--- src/rtl/fifo_pkg.sv ---
// fifo_pkg: shared FIFO definitions.
//   DEF_DWIDTH / DEF_AWIDTH : default data and address widths
//   usedw_next()            : fill-count update from accepted write/read
// Kept separate so a later dual-clock FIFO can reuse the same count rule.
package fifo_pkg;

  localparam int unsigned DEF_DWIDTH = 8;
  localparam int unsigned DEF_AWIDTH = 4;

  // Count moves only when exactly one side is accepted; simultaneous
  // accepted write and read leave the occupancy unchanged.
  function automatic int unsigned usedw_next(input int unsigned usedw,
                                             input logic wr_acc,
                                             input logic rd_acc);
    if (wr_acc && !rd_acc) return usedw + 1;
    if (rd_acc && !wr_acc) return usedw - 1;
    return usedw;
  endfunction

endpackage

--- src/rtl/fifo_mem.sv ---
// fifo_mem: DWIDTH x 2**AWIDTH storage, synchronous write, asynchronous read.
// Ports:
//   clk_i    in   clock (write on posedge)
//   we_i     in   write enable
//   waddr_i  in   write address
//   wdata_i  in   write data
//   raddr_i  in   read address
//   rdata_o  out  read data, combinational from raddr_i
// Contents are never cleared; the FIFO top tracks which words are valid.
module fifo_mem
  import fifo_pkg::*;
#(
  parameter int unsigned DWIDTH = DEF_DWIDTH,
  parameter int unsigned AWIDTH = DEF_AWIDTH
) (
  input  logic              clk_i,
  input  logic              we_i,
  input  logic [AWIDTH-1:0] waddr_i,
  input  logic [DWIDTH-1:0] wdata_i,
  input  logic [AWIDTH-1:0] raddr_i,
  output logic [DWIDTH-1:0] rdata_o
);

  logic [DWIDTH-1:0] mem_q [2**AWIDTH];

  always_ff @(posedge clk_i) begin
    if (we_i) mem_q[waddr_i] <= wdata_i;
  end

  assign rdata_o = mem_q[raddr_i];

endmodule

--- src/rtl/sc_fifo.sv ---
// sc_fifo: single-clock FIFO with full/empty, almost flags and fill count.
// Parameters: DWIDTH, AWIDTH (depth 2**AWIDTH), SHOWAHEAD (1 = head word
//   visible on q_o while not empty, 0 = registered read one cycle after
//   rdreq_i), ALMOST_FULL, ALMOST_EMPTY thresholds.
// Ports:
//   clk_i, srst_i          clock, synchronous active-high reset
//   data_i, wrreq_i        write data / request (dropped when full)
//   rdreq_i                read request (ignored when empty)
//   q_o                    read data
//   empty_o, full_o        occupancy flags
//   almost_empty_o         usedw_o <  ALMOST_EMPTY
//   almost_full_o          usedw_o >= ALMOST_FULL
//   usedw_o                words stored, 0..2**AWIDTH
// Optional: define SC_FIFO_ERR_FLAGS_EN to add sticky ovf_o / udf_o,
//   set by a write while full / read while empty, cleared only by srst_i.
module sc_fifo
  import fifo_pkg::*;
#(
  parameter int unsigned DWIDTH       = DEF_DWIDTH,
  parameter int unsigned AWIDTH       = DEF_AWIDTH,
  parameter bit          SHOWAHEAD    = 1'b0,
  parameter int unsigned ALMOST_FULL  = 12,
  parameter int unsigned ALMOST_EMPTY = 4
) (
  input  logic              clk_i,
  input  logic              srst_i,
  input  logic [DWIDTH-1:0] data_i,
  input  logic              wrreq_i,
  input  logic              rdreq_i,
  output logic [DWIDTH-1:0] q_o,
  output logic              empty_o,
  output logic              full_o,
  output logic              almost_empty_o,
  output logic              almost_full_o,
  output logic [AWIDTH:0]   usedw_o
`ifdef SC_FIFO_ERR_FLAGS_EN
  ,
  output logic              ovf_o,
  output logic              udf_o
`endif
);

  localparam int unsigned DEPTH = 2**AWIDTH;
  localparam logic [AWIDTH:0] DEPTH_W = DEPTH[AWIDTH:0];
  localparam logic [AWIDTH:0] AF_TH   = ALMOST_FULL[AWIDTH:0];
  localparam logic [AWIDTH:0] AE_TH   = ALMOST_EMPTY[AWIDTH:0];

  if (ALMOST_FULL > DEPTH) begin : g_chk_af
    $error("sc_fifo: ALMOST_FULL exceeds FIFO depth");
  end
  if (ALMOST_EMPTY > DEPTH) begin : g_chk_ae
    $error("sc_fifo: ALMOST_EMPTY exceeds FIFO depth");
  end

  logic [AWIDTH-1:0] wrptr_q, rdptr_q;
  logic [AWIDTH:0]   usedw_q, usedw_d;
  logic              empty_q, full_q, aempty_q, afull_q;
  logic              wr_acc, rd_acc;
  logic [DWIDTH-1:0] rdata;

  // Acceptance is judged on the registered flags, so a full FIFO with
  // wr&rd drops the write and an empty FIFO with wr&rd ignores the read.
  assign wr_acc  = wrreq_i & ~full_q;
  assign rd_acc  = rdreq_i & ~empty_q;
  assign usedw_d = (AWIDTH+1)'(usedw_next(32'(usedw_q), wr_acc, rd_acc));

  fifo_mem #(
    .DWIDTH (DWIDTH),
    .AWIDTH (AWIDTH)
  ) u_mem (
    .clk_i   (clk_i),
    .we_i    (wr_acc & ~srst_i),
    .waddr_i (wrptr_q),
    .wdata_i (data_i),
    .raddr_i (rdptr_q),
    .rdata_o (rdata)
  );

  // Flags are computed from the next count so they change on the same
  // edge as usedw_o.
  always_ff @(posedge clk_i) begin
    if (srst_i) begin
      wrptr_q  <= '0;
      rdptr_q  <= '0;
      usedw_q  <= '0;
      empty_q  <= 1'b1;
      full_q   <= 1'b0;
      aempty_q <= 1'b1;
      afull_q  <= 1'b0;
    end else begin
      if (wr_acc) wrptr_q <= wrptr_q + AWIDTH'(1);
      if (rd_acc) rdptr_q <= rdptr_q + AWIDTH'(1);
      usedw_q  <= usedw_d;
      empty_q  <= (usedw_d == '0);
      full_q   <= (usedw_d == DEPTH_W);
      aempty_q <= (usedw_d < AE_TH);
      afull_q  <= (usedw_d >= AF_TH);
    end
  end

  if (SHOWAHEAD) begin : g_showahead
    assign q_o = empty_q ? '0 : rdata;
  end else begin : g_normal
    logic [DWIDTH-1:0] q_q;
    always_ff @(posedge clk_i) begin
      if (srst_i)      q_q <= '0;
      else if (rd_acc) q_q <= rdata;
    end
    assign q_o = q_q;
  end

`ifdef SC_FIFO_ERR_FLAGS_EN
  logic ovf_q, udf_q;
  always_ff @(posedge clk_i) begin
    if (srst_i) begin
      ovf_q <= 1'b0;
      udf_q <= 1'b0;
    end else begin
      if (wrreq_i & full_q)  ovf_q <= 1'b1;
      if (rdreq_i & empty_q) udf_q <= 1'b1;
    end
  end
  assign ovf_o = ovf_q;
  assign udf_o = udf_q;
`endif

  assign empty_o        = empty_q;
  assign full_o         = full_q;
  assign almost_empty_o = aempty_q;
  assign almost_full_o  = afull_q;
  assign usedw_o        = usedw_q;

endmodule

--- config.mk ---
export PLATFORM = ihp-sg13g2
export DESIGN_NAME = sc_fifo
export DESIGN_NICKNAME = d
export VERILOG_FILES = /design/src/rtl/fifo_pkg.sv /design/src/rtl/fifo_mem.sv /design/src/rtl/sc_fifo.sv
export SDC_FILE = /design/constraint.sdc
export NUM_CORES = 1
export LEC_CHECK = 0
export BUFFER_PORTS_ARGS = -buffer_cell sg13g2_buf_4
export CAP_MARGIN = 20
export CORE_AREA = 20 20 154 223
export CTS_CLUSTER_DIAMETER = 50
export DETAILED_ROUTE_END_ITERATION = 12
export DIE_AREA = 0 0 174 243
export PLACE_DENSITY = 0.67
export SETUP_SLACK_MARGIN = 0.15
export SYNTH_ARGS = -nofsm -noshare
export SYNTH_HDL_FRONTEND = slang
export SYNTH_HIERARCHICAL = 1
export SYNTH_SLANG_ARGS = --single-unit
--- constraint.sdc ---
create_clock -name clk_i -period 2.7 [get_ports clk_i]
set_input_delay 0.405 -clock clk_i [delete_from_list [all_inputs] [get_ports clk_i]]
set_output_delay 0.405 -clock clk_i [all_outputs]
set_load 0.05 [all_outputs]
==> impl_results.md, run 1 <==
* Sequential-to-total area share from yosys stat at 56.9%
* Critical path class: flop to flop
* Seq cells post-synth at 153
* P_leak at 761 nW
* Initial core utilization at 50.2%
* Post-cts sizing count at 0
* Complex-gate fraction of the synthesized area at 2.79%
* First-pass DRT Iterations at 4
* Skew final at 6.01 ps
* Yosys top cell by area: dfrbpq_1
* Worst Reg-to-Reg Cells at 5
* Worst Tran Pin Value at 608 ps
* Metal4 WL at 394 um
* Max Root-Sink Buffers at 3
* Largest family of logic cells by synthesized area: multiplexers
* CTS Sinks at 153
* Post-Route WL at 20.8 mm
* Syn avg cell area at 25.5 um2
* Hold Path Depth at 2
* DRT iter0 DRCs at 231
* Cell Count, Final, Fillers Out at 743
* Metal3 routed WL at 8.67 mm
* Io pins at 29
* Ys Warns at 4
* Placed cell count at 687
* Die X at 174 um
* Worst path arrival time at 1860 ps
* Hold path startpoint: srst_i
* Top fanout value on the critical path at 8
* Clk pin slew, worst setup/hold paths at 30 ps
* Diode count at 0
* Tmin final at 1620 ps
* Worst slack, placed at 802 ps
* Hold Path Class: input pin to flop
* Accumulated negative setup slack at 0 ps
* Max-slew violation count at 0
* Hold-fix buffers, CTS at 0
* Overall routing resource usage at 6.89%
* Max-fanout violation count at 1
* Placer Congestion at 0.515
* Vias per cell at 5.88
* Hold EP: usedw_o[3]$_SDFF_PP0_
* Final setup violation count at 0
* Routed wire per std cell at 28.1 um
* FF-to-FF End: u_mem/mem_q[9][5]$_DFFE_PP_
* Required time of the critical path at 2940 ps
* H-tree depth at 5
* Root Driver: buf_8
* Final critical-path share of the clock period at 60.0%
* Hold Vio Cnt, Final at 0
* Fmax at 617 MHz
* Xor/xnor cell area share of the yosys netlist at 1.43%
* Post-synthesis simple-gate area fraction at 6.29%
* Top post-synthesis cells by area: dfrbpq_1 57%, mux2_1 17%, mux4_1 9.3%
* Unrepaired setup endpoints after global routing: false
* Die area at 0.0423 mm2
* Tap cell count at 0
* CP Launch Type: flop
* Top FF cell, synth: dfrbpq_1
* PortBufs at 28
* Register Area at 0.00750 mm2
* Area of the multi-input gates at 0.00498 mm2
* Syn-to-layout area delta at 20.5%
* Nets at 750
* Commonest non-fill, non-tap cells in the layout: 153 x dfrbpq_1, 153 x tiehi, 122 x mux2_1, 42 x buf_1, 33 x buf_8
* Core Region at 0.0262 mm2
* CTS tree: built
* Post-DRT Antenna Nets at 0
* WL Metal2 at 11.8 mm
* Max-cap violations at 0
* Vias in the first global route at 4829
* Maximum vdd drop at 5.55 mV
* Initial antenna violation count at 0
* Synth top area share at 56.9%
* # Post-CTS Setup Buffers at 0
* Remaining Overflow, GRT at 0
* Syn Inst Count at 516
* Synth unique cells at 33
* DRC at 0
* R2R setup slack at 1080 ps
* Clk Latency, worst-skew pair at 360 ps
* Fillers at 1232
* Global-route wire length before repair at 32.9 mm
* Die height at 243 um
* Pwr dens at 426 mW/mm2
* Share of cells above drive strength 1 at 12.9%
* CTS buffer count at 49
* Slew headroom at 75.8%
* R2r startpoint: full_o$_SDFF_PP0_
* Post-synthesis mux area share at 27.3%
* Critical Path Sink Type: flop
* Rows at 52
* Post-Syn Area at 0.0132 mm2
* Worst hold slack at 204 ps
* DPL Wire Length at 15.1 mm
* Largest net degree at the start of global routing at 17
* Status: finished with violations
* Via Count at 4369
* Failing checks: max-fanout violations
* Final worst slack at 1080 ps
[flip-flops by register name, indices dropped and copies added, names as in the netlist]
signal / flops
usedw_o: 5
almost_full_o: 1
empty_o: 1
almost_empty_o: 1
wrptr_q: 4
full_o: 1
u_mem/mem_q: 128
rdptr_q: 4
q_o: 8
[routing by layer]
layer | up-vias | part of all wire [%] | GRT usage (%)
Metal5 | - | 0 | 0
Metal4 | 0 | 1.9 | 0.119
Metal3 | 42 | 42 | 10.3
Metal2 | 2022 | 57 | 18.1
Metal1 | 2305 | - | -
[report_power, final]
| part | switching (W) | total [W] | internal, W |
|---|---|---|---|
| registers | 0.000101 | 0.00351 | 0.00341 |
| clock network | 0.000776 | 0.00254 | 0.00176 |
| logic | 0.000343 | 0.000715 | 0.000373 |
[worst max-delay path, stage by stage (launching register included)]
cell,delay [ps]
dfrbpq_1,200
nand2b_1,110
nor2_1,170
nand3b_1,220
nor2_1,530
mux2_1,270
[cell type report]
cell class	count	share of cell area [%]
Clock buffer	49	9.47
Clock inverter	7	0.240
Inverter	4	0.137
Multi-Input combinational cell	305	31.4
Sequential cell	153	47.2
Tie cell	153	6.99
Timing Repair Buffer	72	4.59
[synth_stat cells, types with 2 or more instances]
library cell  count
buf_2             8
nor4_1            3
nand2_1          29
buf_8            13
nor2b_1           2
buf_4             9
tiehi             2
dfrbpq_1        153
a21oi_1          13
nor3_2            5
nor2b_2           2
nor3_1            4
a22oi_1          18
and4_1            2
mux4_1           32
nand3b_1          2
nand4_1           2
nand3_1           4
o21ai_1           3
nor2_1           28
xnor2_1           6
buf_1            22
inv_1             4
nand2b_1          5
xor2_1            7
mux2_2            8
and2_1            3
mux2_1          122
[worst max path at each step]
stage | startpoint | endpoint | slack [ps] | cells after the start
3_5_place_dp | wrreq_i | u_mem/mem_q[9][5]$_DFFE_PP_ | 800 | 6
4_1_cts | full_o$_SDFF_PP0_ | u_mem/mem_q[9][6]$_DFFE_PP_ | 1050 | 5
2_1_floorplan | srst_i | u_mem/mem_q[10][0]$_DFFE_PP_ | 1260 | 7
6_report | full_o$_SDFF_PP0_ | u_mem/mem_q[9][5]$_DFFE_PP_ | 1080 | 5
3_3_place_gp | wrreq_i | u_mem/mem_q[9][5]$_DFFE_PP_ | 880 | 6
5_1_grt | full_o$_SDFF_PP0_ | u_mem/mem_q[11][6]$_DFFE_PP_ | 890 | 5
[kinds of logic after synthesis]
group           after synthesis
other cells                   2
simple gates                 94
flops                       153
compound gates               36
xor+xnor                     13
buf+inv                      56
mux                         162
[through the flow]
| step | total power, W | util [%] | area, um2 |
|---|---|---|---|
| 2_1_floorplan | 0.00406 | - | 14300 |
| 3_3_place_gp | 0.00424 | 54.7 | 14300 |
| 3_5_place_dp | 0.00425 | 54.7 | 14300 |
| 4_1_cts | 0.00680 | 60.5 | 15900 |
| 5_1_grt | 0.00698 | 60.5 | 15900 |
| 6_report | 0.00677 | 60.5 | 15900 |
Power figures use the tool's default switching activity.
==> run 2: changes to the inputs <==
- PLACE_DENSITY: 0.67 -> 0.69
- clock period: 2.7 -> 1.45 ns (I/O delays scaled with it)
==> run 2 against run 1 <==
  * The flow still finishes with violations (max-fanout violations)
  * Critical path depth rose by 2
  * Non-clock buffer count rose by 23
  * Cell area rose by 3.0%
  * Largest power group unchanged
  * Highest routed layer unchanged
==> impl_results.md, run 2 (synthesis gave the netlist of run 1 again) <==
* Syn-to-layout area delta at 24.1% (was 20.5%)
* Global-route wire length before repair at 34.1 mm (was 32.9 mm)
* Max-slew violation count at 0 (unchanged)
* Core Region at 0.0262 mm2 (unchanged)
* Unrepaired setup endpoints after global routing: true (was false)
* PortBufs at 28 (unchanged)
* Critical Path Sink Type: flop (unchanged)
* Metal3 routed WL at 8.66 mm (was 8.67 mm)
* Io pins at 29 (unchanged)
* Via Count at 4471 (was 4369)
* Remaining Overflow, GRT at 0 (unchanged)
* Tap cell count at 0 (unchanged)
* Max-fanout violation count at 1 (unchanged)
* Largest register FFs at 128 (unchanged)
* Slew headroom at 90.3% (was 75.8%)
* CTS Sinks at 153 (unchanged)
* WL Metal2 at 12.9 mm (was 11.8 mm)
* Worst Tran Pin Value at 244 ps (was 608 ps)
* Cells along the critical path: nand2b_2 > nor2_2 > nand2b_1 > buf_4 > nor3_2 > buf_4 > mux2_1 (was nand2b_1 > nor2_1 > nand3b_1 > nor2_1 > mux2_1)
* Placed cell count at 705 (was 687)
* Largest net degree at the start of global routing at 17 (unchanged)
* Critical path's largest stage delay at 210 ps (was 530 ps)
* Fmax at 804 MHz (was 617 MHz)
* Dpl cell area at 0.0147 mm2 (was 0.0143 mm2)
* Cell Count, Final, Fillers Out at 766 (was 743)
* Fillers at 1213 (was 1232)
* Diode count at 0 (unchanged)
* DRT iter0 DRCs at 208 (was 231)
* Status: finished with violations (unchanged)
* Clk Latency, worst-skew pair at 370 ps (was 360 ps)
* Routed wire per std cell at 28.8 um (was 28.1 um)
* Crit-path slowest cell: dfrbpq_1 (was nor2_1)
* Die height at 243 um (unchanged)
* Nets at 773 (was 750)
* Rows at 52 (unchanged)
* Vias per cell at 5.84 (was 5.88)
* Worst hold slack at 70.8 ps (was 204 ps)
* Maximum vdd drop at 17.8 mV (was 5.55 mV)
* CP Launch Type: flop (unchanged)
* Worst path arrival time at 1490 ps (was 1860 ps)
* Biggest register: u_mem/mem_q (unchanged)
* Hold Path Class: input pin to flop (unchanged)
* Max Root-Sink Buffers at 3 (unchanged)
* P_leak at 743 nW (was 761 nW)
* Die area at 0.0423 mm2 (unchanged)
* CP most frequent cell: buf_4 (was nor2_1)
* Hold Vio Cnt, Final at 0 (unchanged)
* CTS buffer count at 49 (unchanged)
* Placer Congestion at 0.524 (was 0.515)
* Post-Layout Inst Area at 0.0164 mm2 (was 0.0159 mm2)
* Accumulated negative setup slack at 0 ps (unchanged)
* Vias in the first global route at 4775 (was 4829)
* Final worst slack at 206 ps (was 1080 ps)
* Root Driver: buf_8 (unchanged)
* Die X at 174 um (unchanged)
* H-tree depth at 5 (unchanged)
* Initial antenna violation count at 0 (unchanged)
* Area of the multi-input gates at 0.00501 mm2 (was 0.00498 mm2)
* Post-Route WL at 22.0 mm (was 20.8 mm)
* Required time of the critical path at 1690 ps (was 2940 ps)
* Clk pin slew, worst setup/hold paths at 30 ps (about the same)
* Register Area at 0.00750 mm2 (unchanged)
* Metal4 WL at 529 um (was 394 um)
* DPL Wire Length at 16.3 mm (was 15.1 mm)
* Worst slack, placed at 19.5 ps (was 802 ps)
* Failing checks: max-fanout violations (unchanged)
* First-pass DRT Iterations at 4 (unchanged)
* Skew final at 6.80 ps (was 6.01 ps)
* Tmin final at 1240 ps (was 1620 ps)
* Final setup violation count at 0 (unchanged)
* Share of cells above drive strength 1 at 17.4% (was 12.9%)
* Post-DRT Antenna Nets at 0 (unchanged)
* CTS tree: built (unchanged)
* Pwr dens at 772 mW/mm2 (was 426 mW/mm2)
* Initial core utilization at 50.2% (unchanged)
* Critical path class: flop to flop (unchanged)
* Overall routing resource usage at 7.18% (was 6.89%)
* Max-cap violations at 0 (unchanged)
* DRC at 0 (unchanged)
* Top fanout value on the critical path at 5 (was 8)
* Commonest non-fill, non-tap cells in the layout: 153 x dfrbpq_1, 153 x tiehi, 122 x mux2_1, 43 x buf_8, 41 x buf_4 (was 153 x dfrbpq_1, 153 x tiehi, 122 x mux2_1, 42 x buf_1, 33 x buf_8)
* Final critical-path share of the clock period at 85.8% (was 60.0%)
run 2: through the flow:
stage | util [%] | total power, W
final | 62.4 | 0.0126
after global routing | 62.4 | 0.0130
after CTS | 62.1 | 0.0127
after detailed placement | 56.0 | 0.00794
after global placement | 56.0 | 0.00792
after floorplan | - | 0.00757
run 2: layer usage:
metal | share of wire, % | vias up | track usage (%)
Metal1 | - | 2364 | -
Metal2 | 58 | 2038 | 20.2
Metal3 | 39 | 69 | 9.83
Metal4 | 2.4 | 0 | 0
Metal5 | 0 | - | 0
run 2: cell type report:
cell class / instances / area share, %
Clock inverter: 7 / 0.233
Multi-Input combinational cell: 305 / 30.6
Sequential cell: 153 / 45.8
Inverter: 4 / 0.133
Timing Repair Buffer: 95 / 7.20
Tie cell: 153 / 6.79
Clock buffer: 49 / 9.19
run 2: critical path: cells and delay by family, from the launching register on:
family,cells,cell delay (ps)
DFF,1,210
and+or+nand+nor,4,480
buffers and inverters,2,270
muxes,1,170
run 2: what timing repair did:
action	in CTS	in global routing
hold buffers	1	0
hold endpoints to repair	1	0
pin swaps	1	2
setup endpoints to repair	125	119
resized for setup	2	12
setup buffers	2	2
run 2: path summary, 6_finish.rpt:
kind                                           from                           to  slack [ps]  cells past startpoint
worst max-delay path              full_o$_SDFF_PP0_  u_mem/mem_q[8][1]$_DFFE_PP_         210                      7
worst min-delay path                      data_i[6]  u_mem/mem_q[2][6]$_DFFE_PP_          70                      2
worst max register to register    full_o$_SDFF_PP0_  u_mem/mem_q[8][1]$_DFFE_PP_         210                      7
worst min register to register  q_o[1]$_SDFFE_PP0P_          q_o[1]$_SDFFE_PP0P_         300                      2
run 2: where the power goes:
part           internal, W  switching (W)
clock              0.00328        0.00143
sequential         0.00635       0.000203
combinational     0.000714       0.000650
==> run 3: changes to the inputs <==
- CORE_AREA: 20 20 154 223 -> 20 20 155 225
- DIE_AREA: 0 0 174 243 -> 0 0 175 245
- SYNTH_HIERARCHICAL: 1 -> not set
==> run 3 against run 2 <==
  * The run still ends with max-fanout violations unresolved
  * Final cell count grew 7.3%
  * Routed wire length up 4.2%
  * Die area grew 1.4%
  * Utilization decreased by 1.1 points
  * Sequential share of layout area is 0.42 points lower
  * Critical path type unchanged
  * Largest cell class unchanged
==> impl_results.md, run 3 <==
* Via Count at 4826 (was 4471)
* Post-Layout Inst Area at 0.0165 mm2 (was 0.0164 mm2)
* Nets at 829 (was 773)
* Accumulated negative setup slack at 0 ps (unchanged)
* Hold Vio Cnt, Final at 0 (unchanged)
* Clock network fraction of design power at 37.0% (was 37.3%)
* Int Pwr at 0.0105 W (was 0.0103 W)
* Final critical-path share of the clock period at 84.3% (was 85.8%)
* R2R setup slack at 230 ps (was 210 ps)
* Comb power frac at 11.8% (was 10.8%)
* H-tree depth at 5 (unchanged)
* Syn-to-layout area delta at 23.1% (was 24.1%)
* PortBufs at 28 (unchanged)
* Diode count at 0 (unchanged)
* Ys Warns at 1 (was 4)
* Synth top area share at 55.9% (was 56.9%)
* Io pins at 29 (unchanged)
* Unrepaired setup endpoints after global routing: true (unchanged)
* CTS tree: built (unchanged)
* Share of cells above drive strength 1 at 13.7% (was 17.4%)
* Commonest non-fill, non-tap cells in the layout: 153 x dfrbpq_1, 153 x tiehi, 146 x mux2_1, 45 x buf_1, 38 x buf_8 (was 153 x dfrbpq_1, 153 x tiehi, 122 x mux2_1, 43 x buf_8, 41 x buf_4)
* Sw frac at 18.4% (was 18.1%)
* Routed wire per std cell at 27.9 um (was 28.8 um)
* Switch Pwr at 0.00235 W (was 0.00229 W)
* Final setup violation count at 0 (unchanged)
* Worst path arrival time at 1470 ps (was 1490 ps)
* Synth cell count leaders: 153 x dfrbpq_1, 146 x mux2_1, 26 x buf_1, 25 x nor2_1, 23 x o21ai_1 (was 153 x dfrbpq_1, 122 x mux2_1, 32 x mux4_1, 29 x nand2_1, 28 x nor2_1)
* Vias per cell at 5.87 (was 5.84)
* Sequential-to-total area share from yosys stat at 55.9% (was 56.9%)
* Largest register FFs at 128 (unchanged)
* Required time of the critical path at 1700 ps (was 1690 ps)
* CTS buffer count at 49 (unchanged)
* DRC at 0 (unchanged)
* Critical path class: flop to flop (unchanged)
* Root Driver: buf_8 (unchanged)
* Vias in the first global route at 5126 (was 4775)
* P_leak at 772 nW (was 743 nW)
* Core Region at 0.0269 mm2 (was 0.0262 mm2)
* Top FF cell, synth: dfrbpq_1 (unchanged)
* Tmin final at 1220 ps (was 1240 ps)
* Die X at 175 um (was 174 um)
* Rows at 53 (was 52)
* Skew final at 7.92 ps (was 6.80 ps)
* Status: finished with violations (unchanged)
* Reg power frac at 51.2% (was 51.9%)
* Critical Path Sink Type: flop (unchanged)
* Worst Tran Pin Value at 308 ps (was 244 ps)
* Dpl cell area at 0.0149 mm2 (was 0.0147 mm2)
* Post-Route WL at 23.0 mm (was 22.0 mm)
* Most frequent cell after synthesis: dfrbpq_1 (unchanged)
* Die area at 0.0429 mm2 (was 0.0423 mm2)
* Max-slew violation count at 0 (unchanged)
* Clk Latency, worst-skew pair at 370 ps (about the same)
* Top fanout value on the critical path at 8 (was 5)
* Clk pin slew, worst setup/hold paths at 30 ps (about the same)
* CP Launch Type: flop (unchanged)
* Max Root-Sink Buffers at 3 (unchanged)
* Max-fanout violation count at 1 (unchanged)
* Fillers at 1280 (was 1213)
* Largest net degree at the start of global routing at 17 (unchanged)
* Pwr dens at 775 mW/mm2 (was 772 mW/mm2)
* Placer Congestion at 0.481 (was 0.524)
* DRT iter0 DRCs at 248 (was 208)
* Die height at 245 um (was 243 um)
* Initial core utilization at 49.8% (was 50.2%)
* Yosys top cell by area: dfrbpq_1 (unchanged)
* Syn avg cell area at 23.4 um2 (was 25.5 um2)
* Fmax at 818 MHz (was 804 MHz)
* Maximum vdd drop at 16.5 mV (was 17.8 mV)
* Initial antenna violation count at 0 (unchanged)
* Overall routing resource usage at 7.40% (was 7.18%)
* Remaining Overflow, GRT at 0 (unchanged)
* Syn Inst Count at 573 (was 516)
* Post-DRT Antenna Nets at 0 (unchanged)
* Synth unique cells at 32 (was 33)
* Biggest register: u_mem.mem_q (was u_mem/mem_q)
* Post-Syn Area at 0.0134 mm2 (was 0.0132 mm2)
* Tap cell count at 0 (unchanged)
* Failing checks: max-fanout violations (unchanged)
* Global-route wire length before repair at 35.9 mm (was 34.1 mm)
* Hold Path Class: input pin to flop (unchanged)
* Top post-synthesis cells by area: dfrbpq_1 56%, mux2_1 20%, mux4_1 5.4% (was dfrbpq_1 57%, mux2_1 17%, mux4_1 9.3%)
* DPL Wire Length at 17.0 mm (was 16.3 mm)
* Max-cap violations at 0 (unchanged)
* Seq cells post-synth at 153 (unchanged)
* CTS Sinks at 153 (unchanged)
* First-pass DRT Iterations at 4 (unchanged)
* Slew headroom at 87.7% (was 90.3%)
[run 3: cell families (layout without fill, tap and decap cells)]
family          after synthesis  count (layout)  share of synthesized area, %
compound gates               48              48                          3.49
xor+xnor                     13              13                          1.41
buf+inv                      67             164                          5.24
flops                       153             153                          55.9
mux                         165             165                          25.1
other cells                   1             153                        0.0541
simple gates                126             126                          8.78
[run 3: metal layers]
metal   GRT usage [%]  vias to the layer above  wire length, um
Metal3           10.5                      110             9010
Metal4         0.0104                        0              875
Metal5              0                        -                0
Metal2           20.2                     2200            13100
Metal1              -                     2516                -
[run 3: area by class of cell]
type                    count  area (um2)  share of cell area [%]
repair buffers            102        1120                    6.76
tie cells                 153        1110                    6.73
flip-flops and latches    153        7500                    45.4
clock buffers              49        1500                    9.11
clock inverters             7        38.1                   0.231
inverters                   6        32.7                   0.198
multi-input cells         352        5210                    31.6
[run 3: final timing paths]
path                                                     end  cells after the start                   startpoint
worst max-delay path            u_mem.mem_q[12][6]$_DFFE_PP_                      6            full_o$_SDFF_PP0_
worst min-delay path                 wrptr_q[3]$_SDFFE_PP0P_                      2                       srst_i
worst max register to register  u_mem.mem_q[12][6]$_DFFE_PP_                      6            full_o$_SDFF_PP0_
worst min register to register   u_mem.mem_q[7][4]$_DFFE_PP_                      1  u_mem.mem_q[7][4]$_DFFE_PP_
[run 3: through the flow]
step	setup slack, ps	hold slack, ps	utilization, %	power [W]	std cells
global route	135	4.21	61.3	0.0132	822
floorplan	284	297	-	0.00770	725
global placement	60.9	307	55.2	0.00805	760
CTS	151	6.81	61.1	0.0128	819
finish	228	22.7	61.3	0.0128	822
detailed placement	58.3	309	55.2	0.00810	760
[run 3: repair_timing]
item / in CTS / in global routing
setup buffers: 1 / 3
endpoints found under the setup margin: 14 / 61
hold endpoints to repair: 1 / 0
pin swaps: 1 / 3
hold buffers: 2 / 0
resized for setup: 1 / 3
[run 3: power by group through the flow]
stage	sequential [W]	clock [W]	combinational (W)
floorplan	0.00664	0	0.00107
global placement	0.00658	0	0.00147
detailed placement	0.00661	0	0.00150
CTS	0.00656	0.00476	0.00151
global route	0.00660	0.00496	0.00163
finish	0.00655	0.00473	0.00151
[run 3: critical path: stages, from the launching register on]
cell      delay (ps)
dfrbpq_1         190
nand2b_1         150
nor3_2           140
and2_1           160
nand3_1          100
buf_2            180
mux2_1           170
